<file path="config.mk">
export PLATFORM = asap7
export DESIGN_NAME = writeback_stage
export DESIGN_NICKNAME = d
export VERILOG_FILES = /design/src/rtl/wb_pkg.sv /design/src/rtl/wb_pipe_reg.sv /design/src/rtl/writeback_stage.sv
export SDC_FILE = /design/constraint.sdc
export NUM_CORES = 1
export LEC_CHECK = 0
export BUFFER_PORTS_ARGS = -buffer_cell BUFx2_ASAP7_75t_R
export CORE_AREA = 1 1 22.1 22.3
export CORNER = TC
export DETAILED_ROUTE_END_ITERATION = 10
export DIE_AREA = 0 0 23.1 23.3
export GPL_ROUTABILITY_DRIVEN = 0
export GPL_TIMING_DRIVEN = 0
export PLACE_DENSITY_LB_ADDON = 0.15
export SLEW_MARGIN = 20
export SYNTH_ARGS = -nofsm -noshare
export SYNTH_HDL_FRONTEND = slang
export SYNTH_SLANG_ARGS = --single-unit
</file>
<file path="constraint.sdc">
# times in ps, capacitances in fF
create_clock -name clk -period 1030 [get_ports clk]
set_input_delay 0 -clock clk [delete_from_list [all_inputs] [get_ports clk]]
set_output_delay 0 -clock clk [all_outputs]
set_load 2 [all_outputs]
</file>
<file path="src/rtl/wb_pkg.sv">
// Shared widths, state encoding and pipeline-entry layout for the writeback stage.
package wb_pkg;
  localparam int DATA_W = 64;
  localparam int REG_W  = 4;

  typedef enum logic [1:0] {
    WB_IDLE,
    WB_REG,
    WB_STORE,
    WB_HALTED
  } wb_state_t;

  typedef struct packed {
    logic [DATA_W-1:0] alu_result;
    logic [DATA_W-1:0] alu_result_special;
    logic [REG_W-1:0]  dest_reg;
    logic              dest_reg_valid;
    logic [REG_W-1:0]  dest_reg_special;
    logic              dest_reg_special_valid;
    logic              is_mem;
    logic [DATA_W-1:0] mem_addr;
    logic              kill;
    logic [DATA_W-1:0] rip;
  } wb_entry_t;

  // Port 1 yields to port 2 when both target the same register.
  function automatic logic port1_enabled(wb_entry_t e);
    return e.dest_reg_valid &&
           !(e.dest_reg_special_valid && (e.dest_reg == e.dest_reg_special));
  endfunction
endpackage

</file>
<file path="src/rtl/wb_pipe_reg.sv">
// Single-entry pipeline register holding the instruction being retired.
module wb_pipe_reg
  import wb_pkg::*;
(
  input  logic      clk,
  input  logic      reset,
  input  logic      load,
  input  wb_entry_t entry_in,
  output wb_entry_t entry_q
);
  wb_entry_t entry_d;

  always_comb begin
    entry_d = entry_q;
    if (load) entry_d = entry_in;
  end

  always_ff @(posedge clk) begin
    if (reset) entry_q <= '0;
    else       entry_q <= entry_d;
  end
endmodule

</file>
<file path="src/rtl/writeback_stage.sv">
// Writeback stage: retires one instruction via register writes, a store
// handshake, or a halting kill. All outputs are registered.
//   state     | meaning
//   WB_IDLE   | empty, ready to accept
//   WB_REG    | register write cycle, ready to accept
//   WB_STORE  | store request outstanding, execute stalled
//   WB_HALTED | killed, left only by reset
module writeback_stage #(
  parameter int DATA_W = wb_pkg::DATA_W,
  parameter int REG_W  = wb_pkg::REG_W
) (
  input  logic              clk,
  input  logic              reset,
  input  logic              exValidIn,
  output logic              wbReadyOut,
  input  logic [DATA_W-1:0] aluResultIn,
  input  logic [DATA_W-1:0] aluResultSpecialIn,
  input  logic [REG_W-1:0]  destRegIn,
  input  logic              destRegValidIn,
  input  logic [REG_W-1:0]  destRegSpecialIn,
  input  logic              destRegSpecialValidIn,
  input  logic              isMemoryAccessDestIn,
  input  logic [DATA_W-1:0] memoryAddressDestIn,
  input  logic              killIn,
  input  logic [DATA_W-1:0] currentRipIn,
  output logic              regWrEnOut,
  output logic [REG_W-1:0]  regWrAddrOut,
  output logic [DATA_W-1:0] regWrDataOut,
  output logic              regWr2EnOut,
  output logic [REG_W-1:0]  regWr2AddrOut,
  output logic [DATA_W-1:0] regWr2DataOut,
  output logic              memStoreReqOut,
  output logic [DATA_W-1:0] memStoreAddrOut,
  output logic [DATA_W-1:0] memStoreDataOut,
  input  logic              memStoreAckIn,
  output logic              retireValidOut,
  output logic [DATA_W-1:0] retireRipOut,
  output logic [63:0]       retireCountOut,
  output logic              haltedOut
);
  import wb_pkg::*;

  wb_state_t         state_q, state_d;
  wb_entry_t         entry_in, entry_q, entry_nxt;
  logic              accept;
  logic              wb_ready_q, wb_ready_d;
  logic              reg_wr_en_q, reg_wr_en_d;
  logic [REG_W-1:0]  reg_wr_addr_q, reg_wr_addr_d;
  logic [DATA_W-1:0] reg_wr_data_q, reg_wr_data_d;
  logic              reg_wr2_en_q, reg_wr2_en_d;
  logic [REG_W-1:0]  reg_wr2_addr_q, reg_wr2_addr_d;
  logic [DATA_W-1:0] reg_wr2_data_q, reg_wr2_data_d;
  logic              store_req_q, store_req_d;
  logic [DATA_W-1:0] store_addr_q, store_addr_d;
  logic [DATA_W-1:0] store_data_q, store_data_d;
  logic              retire_valid_q, retire_valid_d;
  logic [DATA_W-1:0] retire_rip_q, retire_rip_d;
  logic [63:0]       retire_count_q, retire_count_d;
  logic              halted_q, halted_d;

  assign entry_in = '{
    alu_result:             aluResultIn,
    alu_result_special:     aluResultSpecialIn,
    dest_reg:               destRegIn,
    dest_reg_valid:         destRegValidIn,
    dest_reg_special:       destRegSpecialIn,
    dest_reg_special_valid: destRegSpecialValidIn,
    is_mem:                 isMemoryAccessDestIn,
    mem_addr:               memoryAddressDestIn,
    kill:                   killIn,
    rip:                    currentRipIn
  };

  wb_pipe_reg u_pipe_reg (
    .clk      (clk),
    .reset    (reset),
    .load     (accept),
    .entry_in (entry_in),
    .entry_q  (entry_q)
  );

  // Outputs are computed from the entry the pipe register holds after this edge.
  always_comb begin
    accept    = exValidIn && wb_ready_q;
    entry_nxt = accept ? entry_in : entry_q;
    state_d   = state_q;
    case (state_q)
      WB_IDLE, WB_REG: begin
        if (!accept)              state_d = WB_IDLE;
        else if (entry_nxt.kill)  state_d = WB_HALTED;
        else if (entry_nxt.is_mem) state_d = WB_STORE;
        else                      state_d = WB_REG;
      end
      WB_STORE:  if (memStoreAckIn) state_d = WB_IDLE;
      WB_HALTED: state_d = WB_HALTED;
      default:   state_d = WB_IDLE;
    endcase

    wb_ready_d     = (state_d == WB_IDLE) || (state_d == WB_REG);
    reg_wr_en_d    = (state_d == WB_REG) && port1_enabled(entry_nxt);
    reg_wr_addr_d  = entry_nxt.dest_reg;
    reg_wr_data_d  = entry_nxt.alu_result;
    reg_wr2_en_d   = (state_d == WB_REG) && entry_nxt.dest_reg_special_valid;
    reg_wr2_addr_d = entry_nxt.dest_reg_special;
    reg_wr2_data_d = entry_nxt.alu_result_special;
    store_req_d    = (state_d == WB_STORE);
    store_addr_d   = entry_nxt.mem_addr;
    store_data_d   = entry_nxt.alu_result;
    retire_valid_d = (state_d == WB_REG) ||
                     ((state_q == WB_STORE) && memStoreAckIn) ||
                     ((state_d == WB_HALTED) && (state_q != WB_HALTED));
    retire_rip_d   = entry_nxt.rip;
    retire_count_d = retire_count_q + 64'(retire_valid_q);
    halted_d       = (state_d == WB_HALTED);
  end

  always_ff @(posedge clk) begin
    if (reset) begin
      state_q        <= WB_IDLE;
      wb_ready_q     <= 1'b1;
      reg_wr_en_q    <= 1'b0;
      reg_wr_addr_q  <= '0;
      reg_wr_data_q  <= '0;
      reg_wr2_en_q   <= 1'b0;
      reg_wr2_addr_q <= '0;
      reg_wr2_data_q <= '0;
      store_req_q    <= 1'b0;
      store_addr_q   <= '0;
      store_data_q   <= '0;
      retire_valid_q <= 1'b0;
      retire_rip_q   <= '0;
      retire_count_q <= '0;
      halted_q       <= 1'b0;
    end else begin
      state_q        <= state_d;
      wb_ready_q     <= wb_ready_d;
      reg_wr_en_q    <= reg_wr_en_d;
      reg_wr_addr_q  <= reg_wr_addr_d;
      reg_wr_data_q  <= reg_wr_data_d;
      reg_wr2_en_q   <= reg_wr2_en_d;
      reg_wr2_addr_q <= reg_wr2_addr_d;
      reg_wr2_data_q <= reg_wr2_data_d;
      store_req_q    <= store_req_d;
      store_addr_q   <= store_addr_d;
      store_data_q   <= store_data_d;
      retire_valid_q <= retire_valid_d;
      retire_rip_q   <= retire_rip_d;
      retire_count_q <= retire_count_d;
      halted_q       <= halted_d;
    end
  end

  assign wbReadyOut      = wb_ready_q;
  assign regWrEnOut      = reg_wr_en_q;
  assign regWrAddrOut    = reg_wr_addr_q;
  assign regWrDataOut    = reg_wr_data_q;
  assign regWr2EnOut     = reg_wr2_en_q;
  assign regWr2AddrOut   = reg_wr2_addr_q;
  assign regWr2DataOut   = reg_wr2_data_q;
  assign memStoreReqOut  = store_req_q;
  assign memStoreAddrOut = store_addr_q;
  assign memStoreDataOut = store_data_q;
  assign retireValidOut  = retire_valid_q;
  assign retireRipOut    = retire_rip_q;
  assign retireCountOut  = retire_count_q;
  assign haltedOut       = halted_q;
endmodule

</file>
### Word level (Yosys, flattened, before mapping)

Index checks and enable logic that the tools add are counted.

* mux-type cells: 6
* reduce and logical (&&, ||, !) cells: 14
* equal/unequal tests: 8
* add/sub/neg operators: 1

Operator list (count)
* $mux 268: 1
* $add 64x1->64: 1
* $eq 2x2->1 const B: 4
* $mux 2: 4
* $logic_and 1x1->1: 7
* $pmux 2 s3: 1
* $eq 2x1->1 const B: 2
* $eq 4x4->1: 1
* $logic_not 2->1: 2
* $logic_or 1x1->1: 3
* $ne 2x2->1 const B: 1
* $reduce_or 2->1: 1
* $logic_not 1->1: 1

* output and inout port bits: 398
* input port bits: 272
* register bits: 340
* word-level logic and storage cells: 47

### Logic depth before layout (Yosys ltp)

Gate-level depths: netlist (run 1).

* depth after elaboration: 9
* depth in mapped cells: 7
* gate-level depth less buffers: 6

### By module

Synthesis (run 1) repeated with hierarchy kept, for this count alone.

* cell total of the unflattened synthesis: 3359
* area, all modules: 402.146 um^2

Modules (own cells, without submodules)
* writeback_stage: sequential area each 97.978 um^2, times used 1, cells each 1929, area each 224.984 um^2
* wb_pipe_reg: sequential area each 78.149 um^2, times used 1, cells each 1430, area each 177.162 um^2

### Least setup slack after synthesis (run 1)

OpenSTA, ideal clock, no wires.

* path type: reg-to-reg
* start: reg retire_count_q[3] (netlist: retireCountOut[3])
* end: reg retire_count_q[52] (netlist: retireCountOut[52])
* cell stages (with the launch flop): 8
* slack: 674.0 ps
* library setup time: 17.9 ps
* buffers on the path: 1
* required time: 1012.1 ps
* clock period less this slack: 356.0 ps
* arrival: 338.1 ps
* cells stage by stage: DFFHQNx1 -> OR5x1 -> OR4x1 -> BUFx6f -> OR4x1 -> OR5x1 -> NOR2x1 -> OA21x2

* cells in the longest elaborated chain, start to end: 1

RTL lines
* from (decl): line writeback_stage.sv:58 `logic [63:0] retire_count_q, retire_count_d;`
* from (signal assigned): line writeback_stage.sv:148 `retire_count_q <= retire_count_d;`
* $add 64x1->64: line writeback_stage.sv:113 `retire_count_d = retire_count_q + 64'(retire_valid_q);`

No other way between the ends.
A chain may end at the register's enable or synchronous reset.

### Worst setup path in the final report (run 1)

* start: reg retire_count_q[2] (netlist: retireCountOut[2])
* end: reg retire_count_q[52] (netlist: retireCountOut[52])

The elaborated chain is that of the path after synthesis.

==> flow_summary.ini, run 1 <==
[place]
place_hpwl_um = 5540
place_area_um2 = 280.3
port_buffers = 668
preCtsSetupSlack_ps = 648.8

[setup_path]
cp.required_ps = 1118
crit_buf_inv = 1
worstSetupPathType = reg2reg
reg2regPathDepth = 7
critPathArrivalTime_ps = 481
path_delay_family = simple AND/OR/NAND/NOR gates
crit_chain = OR5x1 -> OR4x1 -> BUFx6f -> OR4x1 -> OR5x1 -> NOR2x1 -> OA21x2
crit_cells = 7
cpPeakStageDelay_ps = 72
critPathSlowestCell = OR5x1
critPathLaunchType = flop
critPathCaptureType = flop
crit_fanout = 10

[timing]
hold_violations = 57
worstMarginPinSlew_ps = 65.50
period_share = 0.3814
finalSetupViolations = 0
rsz0062_at_grt = no
fin_hold_ws_ps = -17.82
setup_ws_ps = 637.1
slew_headroom = 0.7953
fin_crit_ps = 392.9
skew_ps = 7.186
fin_setup_tns_ps = 0
drv_slew = 0
fmax_mhz = 2545

[global_routing]
grt_pass1_wl_um = 11550
first_global_vias = 21240
grt_overflow = 0
grt_max_degree = 12
track_usage = 0.1693

[synth]
avgSynthCellArea_um2 = 0.1183
yosysUniqueCellTypes = 26
synthFlopType = DFFHQNx1
ys_seq_area_frac = 0.4341
ys_ff_latch = 338
synthArstFlopShare = 0
synth_area_um2 = 227.1
syn_nets = 2192
yosys_warnings = 1
synthCells = 1920

[layout]
nets = 4144
nFillCells = 1333
layout-drive-gt1-share = 0.7078
syn2layout_area_growth_pct = 67.59
diodes = 0
multi_input_area_um2 = 79.61
final_cell_mix = BUFx2 (2380), INVx1 (348), DFFHQNx1 (338), OA211x2 (274), AO21x1 (272)
post-route-cell-area_um2 = 380.6
regArea_um2 = 98.56
layout_commonest_cell = BUFx2

[floorplanning]
ioPinCount = 670
fp.dieH_um = 23.30
initial_utilization = 0.5120
die-area_um2 = 538.2
placeableCoreArea_um2 = 443.5
floorplan.rows = 78
die_width_um = 23.10

[power_and_ir_drop]
peakVddDrop_uv = 1607
power_density_mw_per_mm2 = 2915
p_leak_nw = 357.9

[routing]
drcViolationCount = 0
wl_per_cell_um = 2.721
first_pass_iters = 6
via_per_inst = 7.170
vias = 29070
first_iter_violations = 598
ant_nets = 0
totalWireLength_um = 11030

[worst_hold_path]
hold_path.class = in2reg
hold_depth = 5

[clock_network]
cts_resized = 0
cts_setup_buffers = 0
clk_path_buf_depth = 3
clkLatencyLatePin_ps = 104
h-tree-depth = 2
clockRootBuffer = BUFx4
cts_sinks = 338
path_clk_slew_ps = 17
cts_buffers = 41
cts_tree = done
hold_buffers = 564

[flow_run]
maxCapViolCount = 0

[run_status]
status = complete, but fails checks
violations = hold timing
synth_stat cells (all sizes together), types with 8 or more instances:
cell type | n | area, um2
OR5 | 15 | 1.750
OA211 | 274 | 31.96
OR4 | 38 | 3.878
OA21 | 9 | 0.9185
BUF | 459 | 33.68
DFFHQN | 338 | 98.56
XNOR2 | 9 | 1.458
OR2 | 15 | 1.312
OR3 | 31 | 2.726
INV | 348 | 15.22
AND3 | 33 | 2.887
AOI211 | 12 | 2.100
OAI21 | 8 | 0.9331
NAND2 | 26 | 2.274
AO21 | 272 | 23.79
NOR2 | 9 | 0.7873
AND2 | 10 | 0.8748
path summary, 6_finish.rpt:
path,end,startpoint,slack [ps]
setup / recovery,retireCountOut[52]$_SDFF_PP0_,retireCountOut[2]$_SDFF_PP0_,637
hold / removal,memStoreDataOut[1]$_SDFFE_PP0P_,aluResultIn[1],-18
setup reg to reg,retireCountOut[52]$_SDFF_PP0_,retireCountOut[2]$_SDFF_PP0_,637
hold reg to reg,retireCountOut[59]$_SDFF_PP0_,retireCountOut[59]$_SDFF_PP0_,63
state kept, by name (all words and copies together) (netlist names):
register            count
u_pipe_reg.entry_q     74
memStoreAddrOut        64
memStoreDataOut        64
retireCountOut         64
retireRipOut           64
state_q                 2
haltedOut               1
memStoreReqOut          1
regWr2EnOut             1
regWrEnOut              1
retireValidOut          1
wbReadyOut              1
final cells by class:
type	instances	share of cell area
plain buffers	459	0.08850
multi-input cells	775	0.2092
well taps	156	0.01195
inverters	348	0.04000
repair buffers	1909	0.3657
clock buffers	67	0.02529
flip-flops and latches	338	0.2590
clock inverters	2	0.0003831
logic make-up (layout without fill, tap and decap cells):
| family | count (synthesis) | after routing | share of synthesized area |
|---|---|---|---|
| xor gates and xnor gates | 14 | 14 | 0.009952 |
| AOI/OAI and AO/OA | 581 | 581 | 0.2661 |
| and+or+nand+nor | 180 | 180 | 0.07448 |
| buffers and inverters | 807 | 2785 | 0.2154 |
| DFF | 338 | 338 | 0.4341 |
layer usage:
metal / vias to the layer above / wire length, um / GRT usage
M2: 14390 / 2749 / 0.3357
M5: 32 / 940 / 0.05789
M4: 923 / 1808 / 0.08848
M3: 3763 / 5462 / 0.3464
M6: 20 / 23 / 0
M7: - / 46 / 0
M1: 9939 / - / -
metrics by stage:
step | std cells | util | hold slack, ps | power [W]
floorplan | 1920 | - | 19.40 | 0.0006034
global placement | 2744 | 0.6320 | 29.52 | 0.0006764
detailed placement | 2744 | 0.6320 | 30.26 | 0.0006783
CTS | 3377 | 0.7467 | -72.56 | 0.001022
global route | 4054 | 0.8580 | -23.76 | 0.001123
finish | 4054 | 0.8580 | -17.82 | 0.001109
worst reg2reg max path: stages (launching register included):
cell and delay [ps]:
DFFHQNx1 64, OR5x1 72, OR4x1 56, BUFx6f 28
OR4x1 50, OR5x1 62, NOR2x1 21, OA21x2 25
power breakdown:
part           total, W  switching, W  internal, W
clock network  0.000324      0.000153     0.000172
logic          0.000350      0.000154     0.000196
registers      0.000435     0.0000117     0.000423
total           0.00111      0.000319     0.000791
Power figures use the tool's default switching activity.
==> inputs of run 2 (changes only) <==
--- a/config.mk
+++ b/config.mk
@@ -6,10 +6,10 @@
 export NUM_CORES = 1
 export LEC_CHECK = 0
 export BUFFER_PORTS_ARGS = -buffer_cell BUFx2_ASAP7_75t_R
-export CORE_AREA = 1 1 22.1 22.3
+export CORE_MARGIN = 1
+export CORE_UTILIZATION = 46
 export CORNER = TC
 export DETAILED_ROUTE_END_ITERATION = 10
-export DIE_AREA = 0 0 23.1 23.3
 export GPL_ROUTABILITY_DRIVEN = 0
 export GPL_TIMING_DRIVEN = 0
 export PLACE_DENSITY_LB_ADDON = 0.15
==> constraint.sdc (replaced) <==
# times in ps, capacitances in fF
create_clock -name clk -period 358 [get_ports clk]
set_input_delay 0 -clock clk [delete_from_list [all_inputs] [get_ports clk]]
set_output_delay 0 -clock clk [all_outputs]
set_load 2 [all_outputs]
==> run 2 against run 1 <==
The run now ends clean. Sequential cell count unchanged. Maximum frequency grew 11%. Global-route usage down 1.9 points. Critical path type unchanged. Largest power group unchanged.
==> flow_summary.ini, run 2 (synthesis gave the netlist of run 1 again) <==
[routing]
ant_nets = 0
first_iter_violations = 538
drcViolationCount = 0
wl_per_cell_um = 2.365
vias = 26350
first_pass_iters = 5
via_per_inst = 6.771
totalWireLength_um = 9206

[timing]
slew_headroom = 0.7850
worstMarginPinSlew_ps = 68.81
fin_crit_ps = 353.1
rsz0062_at_grt = no
setup_ws_ps = 4.933
period_share = 0.9862
hold_violations = 0
fin_hold_ws_ps = 4.609
drv_slew = 0
finalSetupViolations = 0
skew_ps = 8.991
fmax_mhz = 2832

[setup_path]
critPathCaptureType = flop
crit_buf_inv = 1
cp.required_ps = 433
critPathArrivalTime_ps = 428
worstSetupPathType = reg2reg
crit_chain = OR4x1 -> OR4x1 -> OR3x1 -> BUFx6f -> OR4x1 -> OR5x1 -> AOI21x1
crit_fanout = 8
critPathLaunchType = flop
cpPeakStageDelay_ps = 64
cpMostUsedCell = OR4x1
critPathSlowestCell = DFFHQNx1
path_delay_family = simple AND/OR/NAND/NOR gates

[place]
port_buffers = 668
preCtsSetupSlack_ps = -22.17
place_hpwl_um = 5642

[global_routing]
use_m2 = 0.3190
grt-busiest-layer = M2
grt_overflow = 0
grt_use_m4 = 0.06674
grt_pass1_wl_um = 11320
use_m3 = 0.3016
track_usage = 0.1501
grt_max_degree = 25
first_global_vias = 20800

[floorplanning]
die-area_um2 = 586.5
die_width_um = 24.22
ioPinCount = 670
placeableCoreArea_um2 = 484.2
initial_utilization = 0.4690
fp.dieH_um = 24.22
floorplan.rows = 81

[worst_hold_path]
hold_path.class = in2reg

[layout]
layout-drive-gt1-share = 0.6952
top_register = u_pipe_reg.entry_q
syn2layout_area_growth_pct = 62.75
largest_register_ffs = 74
layout_commonest_cell = BUFx2
final_cell_mix = BUFx2 (2205), INVx1 (348), DFFHQNx1 (336), OA211x2 (274), AO21x1 (272)
diodes = 0
nets = 3991
nFillCells = 1897

[power_and_ir_drop]
p_clk_frac = 0.276
internal-power_w = 0.002194
power_density_mw_per_mm2 = 8193
peakVddDrop_uv = 4510
p_switching_w = 0.0008337
sw_frac_of_total = 0.2754
p_leak_nw = 352.0
power.share.combinational = 0.314
power_frac_seq = 0.411

[clock_network]
cts_tree = done
clkLatencyLatePin_ps = 89
h-tree-depth = 1
path_clk_slew_ps = 18
cts_buffers = 19
cts_sinks = 338
clk_path_buf_depth = 3
clockRootBuffer = BUFx8

[run_status]
status = finished clean

[flow_run]
maxCapViolCount = 0
[run 2: per-layer routing]
layer  vias up  wire (um)
M7           -          0
M2       13580       2748
M5           0        533
M3        2657       4550
M4         496       1374
M6           0          0
M1        9617          -
[run 2: timing repair]
item | in CTS | in global routing
pin swaps | 2 | 12
endpoints found under the setup margin | 10 | 6
hold buffers | 560 | 520
resized for setup | 0 | 2
setup buffers | 6 | 24
hold endpoints to repair | 286 | 274
[run 2: final cells by class]
cell class              instances  area [um2]  area share
repair buffers               1778       130.1      0.3519
flip-flops and latches        338       98.59      0.2668
multi-input cells             775       79.61      0.2154
plain buffers                 459       33.68     0.09114
inverters                     348       15.22     0.04119
clock buffers                  29       7.450     0.02016
well taps                     162       4.724     0.01278
clock inverters                 3      0.2187   0.0005918
[run 2: through the flow]
step | total power, W | instance area [um2] | TNS (ps) | utilization | std cells
final | 0.003028 | 369.5 | 0 | 0.7632 | 3892
after global routing | 0.003077 | 369.5 | 0 | 0.7632 | 3892
after CTS | 0.002874 | 329.5 | 0 | 0.6805 | 3348
after detailed placement | 0.001952 | 280.5 | -52.66 | 0.5793 | 2750
after global placement | 0.001948 | 280.5 | -44.12 | 0.5793 | 2750
after floorplan | 0.001736 | 227.1 | 0 | - | 1920
[run 2: worst reg2reg max path, stage by stage (launching register included)]
cell	delay (ps)
DFFHQNx1	64
OR4x1	56
OR4x1	48
OR3x1	35
BUFx6f	23
OR4x1	42
OR5x1	55
AOI21x1	15
[run 2: worst paths after layout]
check	startpoint	end	slack [ps]	cells past startpoint
worst max-delay path	retireCountOut[15]$_SDFF_PP0_	retireCountOut[59]$_SDFF_PP0_	5	7
worst min-delay path	destRegSpecialValidIn	u_pipe_reg.entry_q[130]$_SDFF_PP0_	5	6
worst max register to register	retireCountOut[15]$_SDFF_PP0_	retireCountOut[59]$_SDFF_PP0_	5	7
worst min register to register	retireCountOut[59]$_SDFF_PP0_	retireCountOut[59]$_SDFF_PP0_	62	1
[run 2: power groups by stage]
stage          clock [W]  combinational (W)  sequential [W]
3_5_place_dp           0           0.000675         0.00128
2_1_floorplan          0           0.000460         0.00128
5_1_grt         0.000857           0.000976         0.00124
4_1_cts         0.000829           0.000803         0.00124
3_3_place_gp           0           0.000670         0.00128
6_report        0.000834           0.000950         0.00124
==> inputs of run 3 (changes only) <==
--- a/config.mk
+++ b/config.mk
@@ -7,7 +7,7 @@
 export LEC_CHECK = 0
 export BUFFER_PORTS_ARGS = -buffer_cell BUFx2_ASAP7_75t_R
 export CORE_MARGIN = 1
-export CORE_UTILIZATION = 46
+export CORE_UTILIZATION = 51
 export CORNER = TC
 export DETAILED_ROUTE_END_ITERATION = 10
 export GPL_ROUTABILITY_DRIVEN = 0
==> constraint.sdc (replaced) <==
# times in ps, capacitances in fF
create_clock -name clk -period 390 [get_ports clk]
set_input_delay 0 -clock clk [delete_from_list [all_inputs] [get_ports clk]]
set_output_delay 0 -clock clk [all_outputs]
set_load 2 [all_outputs]
==> run 3 against run 2 <==
The flow now finishes with violations (hold timing). First-iteration DRC count increased by 40%. Die area fell by 9.0%. Via count up 11%. Clock-buffer cell count is 42 higher. Final cell count grew 4.2%. Critical path depth did not move. Worst setup slack lost 3.4 ps. Global-route usage is 2.1 points higher. Combinational power is 2.7% lower. Utilization up 11 points. Power fell by 2.6%. Sequential power fell by 7%.
==> flow_summary.ini, run 3 (synthesis gave the netlist of run 1 again) <==
[clock_network]
clk_path_buf_depth = 3
h-tree-depth = 2
cts_tree = done
clockRootBuffer = BUFx4
cts_resized = 0
cts_buffers = 41
cts_setup_buffers = 0
clkLatencyLatePin_ps = 102
cts_sinks = 338
path_clk_slew_ps = 18

[routing]
wl_m4_um = 1811
totalWireLength_um = 11100
m3_wirelength_um = 5487
m2_length_um = 2769
top_layer_used = M7
vias = 29140
ant_nets = 0
drcViolationCount = 0
wl_per_cell_um = 2.737
first_iter_violations = 752
via_per_inst = 7.184
first_pass_iters = 4

[setup_path]
rr_startpoint = retireCountOut[2]$_SDFF_PP0_
critPathSlowestCell = OR5x1
crit_chain = OR5x1 -> OR4x1 -> BUFx6f -> OR4x1 -> OR5x1 -> NOR2x1 -> OA21x2
reg2regPathDepth = 7
worstSetupPathType = reg2reg
crit_buf_inv = 1
path_delay_family = simple AND/OR/NAND/NOR gates
r2r-end = retireCountOut[52]$_SDFF_PP0_
reg2reg_slack_ps = 2
critPathLaunchType = flop
crit_fanout = 10
cpPeakStageDelay_ps = 69
cp.required_ps = 479
critPathCaptureType = flop
critPathArrivalTime_ps = 478

[power_and_ir_drop]
p_clk_frac = 0.297
power_density_mw_per_mm2 = 7744
p_switching_w = 0.0008475
power.share.combinational = 0.313
power_frac_seq = 0.389
internal-power_w = 0.002102
peakVddDrop_uv = 4123
power.total_w = 0.002950
p_leak_nw = 358.5
sw_frac_of_total = 0.2873

[floorplanning]
placeableCoreArea_um2 = 437.8
fp.dieH_um = 23.10
floorplan.rows = 77
initial_utilization = 0.5186
die-area_um2 = 533.6
die_width_um = 23.10
ioPinCount = 670

[timing]
hold_violations = 55
fmax_mhz = 2574
fin_crit_ps = 388.5
period_share = 0.9961
drv_slew = 0
finalSetupViolations = 0
worstMarginPinSlew_ps = 71.53
slew_headroom = 0.7765
skew_ps = 7.390
fin_hold_ws_ps = -15.74

[global_routing]
track_usage = 0.1716
first_global_vias = 21290
grt_overflow = 0
grt_max_degree = 12
grt_pass1_wl_um = 11620

[worst_hold_path]
hp-start = currentRipIn[50]
hold_depth = 5
hold_path_end = retireRipOut[50]$_SDFFE_PP0P_
hold_path.class = in2reg

[run_status]
violations = hold timing
status = complete, but fails checks

[layout]
final-instance-count-excl-fill = 4056
layout-drive-gt1-share = 0.7081
nFillCells = 1263
diodes = 0
syn2layout_area_growth_pct = 67.77
nets = 4145
largest_register_ffs = 74
layout_commonest_cell = BUFx2
top_register = u_pipe_reg.entry_q
final_cell_mix = BUFx2 (2378), INVx1 (348), DFFHQNx1 (338), OA211x2 (274), AO21x1 (272)

[place]
placed_cells = 2742
place_hpwl_um = 5611
port_buffers = 668

[flow_run]
maxCapViolCount = 0
[run 3: cell count changes in the layout (fill, tap and decap cells not counted)]
cell      before   now
BUFx2       2205  2378
BUFx8          3    36
BUFx3         30     0
BUFx16f       16     0
BUFx4f         4    15
BUFx4          0     5
INVx3          3     0
DFFHQNx1     336   338
DFFHQNx2       2     0
BUFx10         4     3
BUFx24         1     0
INVx6          0     1
[run 3: worst max-delay path by stage]
stage	startpoint	endpoint	slack [ps]	cells after the start
after floorplan	retireCountOut[3]$_SDFF_PP0_	retireCountOut[52]$_SDFF_PP0_	34	7
after global placement	retireCountOut[3]$_SDFF_PP0_	retireCountOut[52]$_SDFF_PP0_	9	7
after detailed placement	retireCountOut[3]$_SDFF_PP0_	retireCountOut[52]$_SDFF_PP0_	7	7
after CTS	retireCountOut[3]$_SDFF_PP0_	retireCountOut[52]$_SDFF_PP0_	7	7
after global routing	retireCountOut[3]$_SDFF_PP0_	retireCountOut[52]$_SDFF_PP0_	-2	7
final	retireCountOut[2]$_SDFF_PP0_	retireCountOut[52]$_SDFF_PP0_	2	7
[run 3: layout make-up]
cell class / instances / area (um2) / share of cell area
Clock inverter: 1 / 0.1166 / 0.0003062
Sequential cell: 338 / 98.56 / 0.2587
Buffer: 459 / 33.68 / 0.08841
Multi-Input combinational cell: 775 / 79.61 / 0.2090
Inverter: 348 / 15.22 / 0.03996
Clock buffer: 71 / 10.05 / 0.02637
Timing Repair Buffer: 1910 / 139.2 / 0.3655
Tap cell: 154 / 4.491 / 0.01179
[run 3: worst reg2reg max path: cells and delay by family, from the launching register on]
| family | cells | stage delay (ps) |
|---|---|---|
| AOI/OAI and AO/OA | 1 | 26 |
| DFF | 1 | 64 |
| buffers and inverters | 1 | 28 |
| and+or+nand+nor | 5 | 259 |
[run 3: power by group through the flow]
stage	sequential [W]	clock [W]	combinational [W]
floorplan	0.00117	0	0.000422
global placement	0.00117	0	0.000613
detailed placement	0.00117	0	0.000618
CTS	0.00114	0.000839	0.000736
global route	0.00115	0.000890	0.000941
finish	0.00115	0.000877	0.000924
[run 3: repair_timing]
| action | in CTS | in global routing |
|---|---|---|
| endpoints found under the hold margin | 289 | 274 |
| setup endpoints to repair | 0 | 1 |
| hold buffers | 565 | 677 |
[run 3: through the flow]
step	worst slack, ps	utilization	setup TNS (ps)	instance area [um2]
final	1.533	0.8701	0	381.0
after global routing	-1.634	0.8701	-1.634	381.0
after CTS	7.136	0.7574	0	331.6
after detailed placement	7.081	0.6401	0	280.3
after global placement	9.313	0.6401	0	280.3
after floorplan	34.01	-	0	227.1
[run 3: layer usage]
layer  global-route usage  up-vias
M1                      -     9943
M2                 0.3403    14490
M3                 0.3505     3820
M4                0.08450      872
M5                0.06464        4
M6                      0        4
M7                      0        -
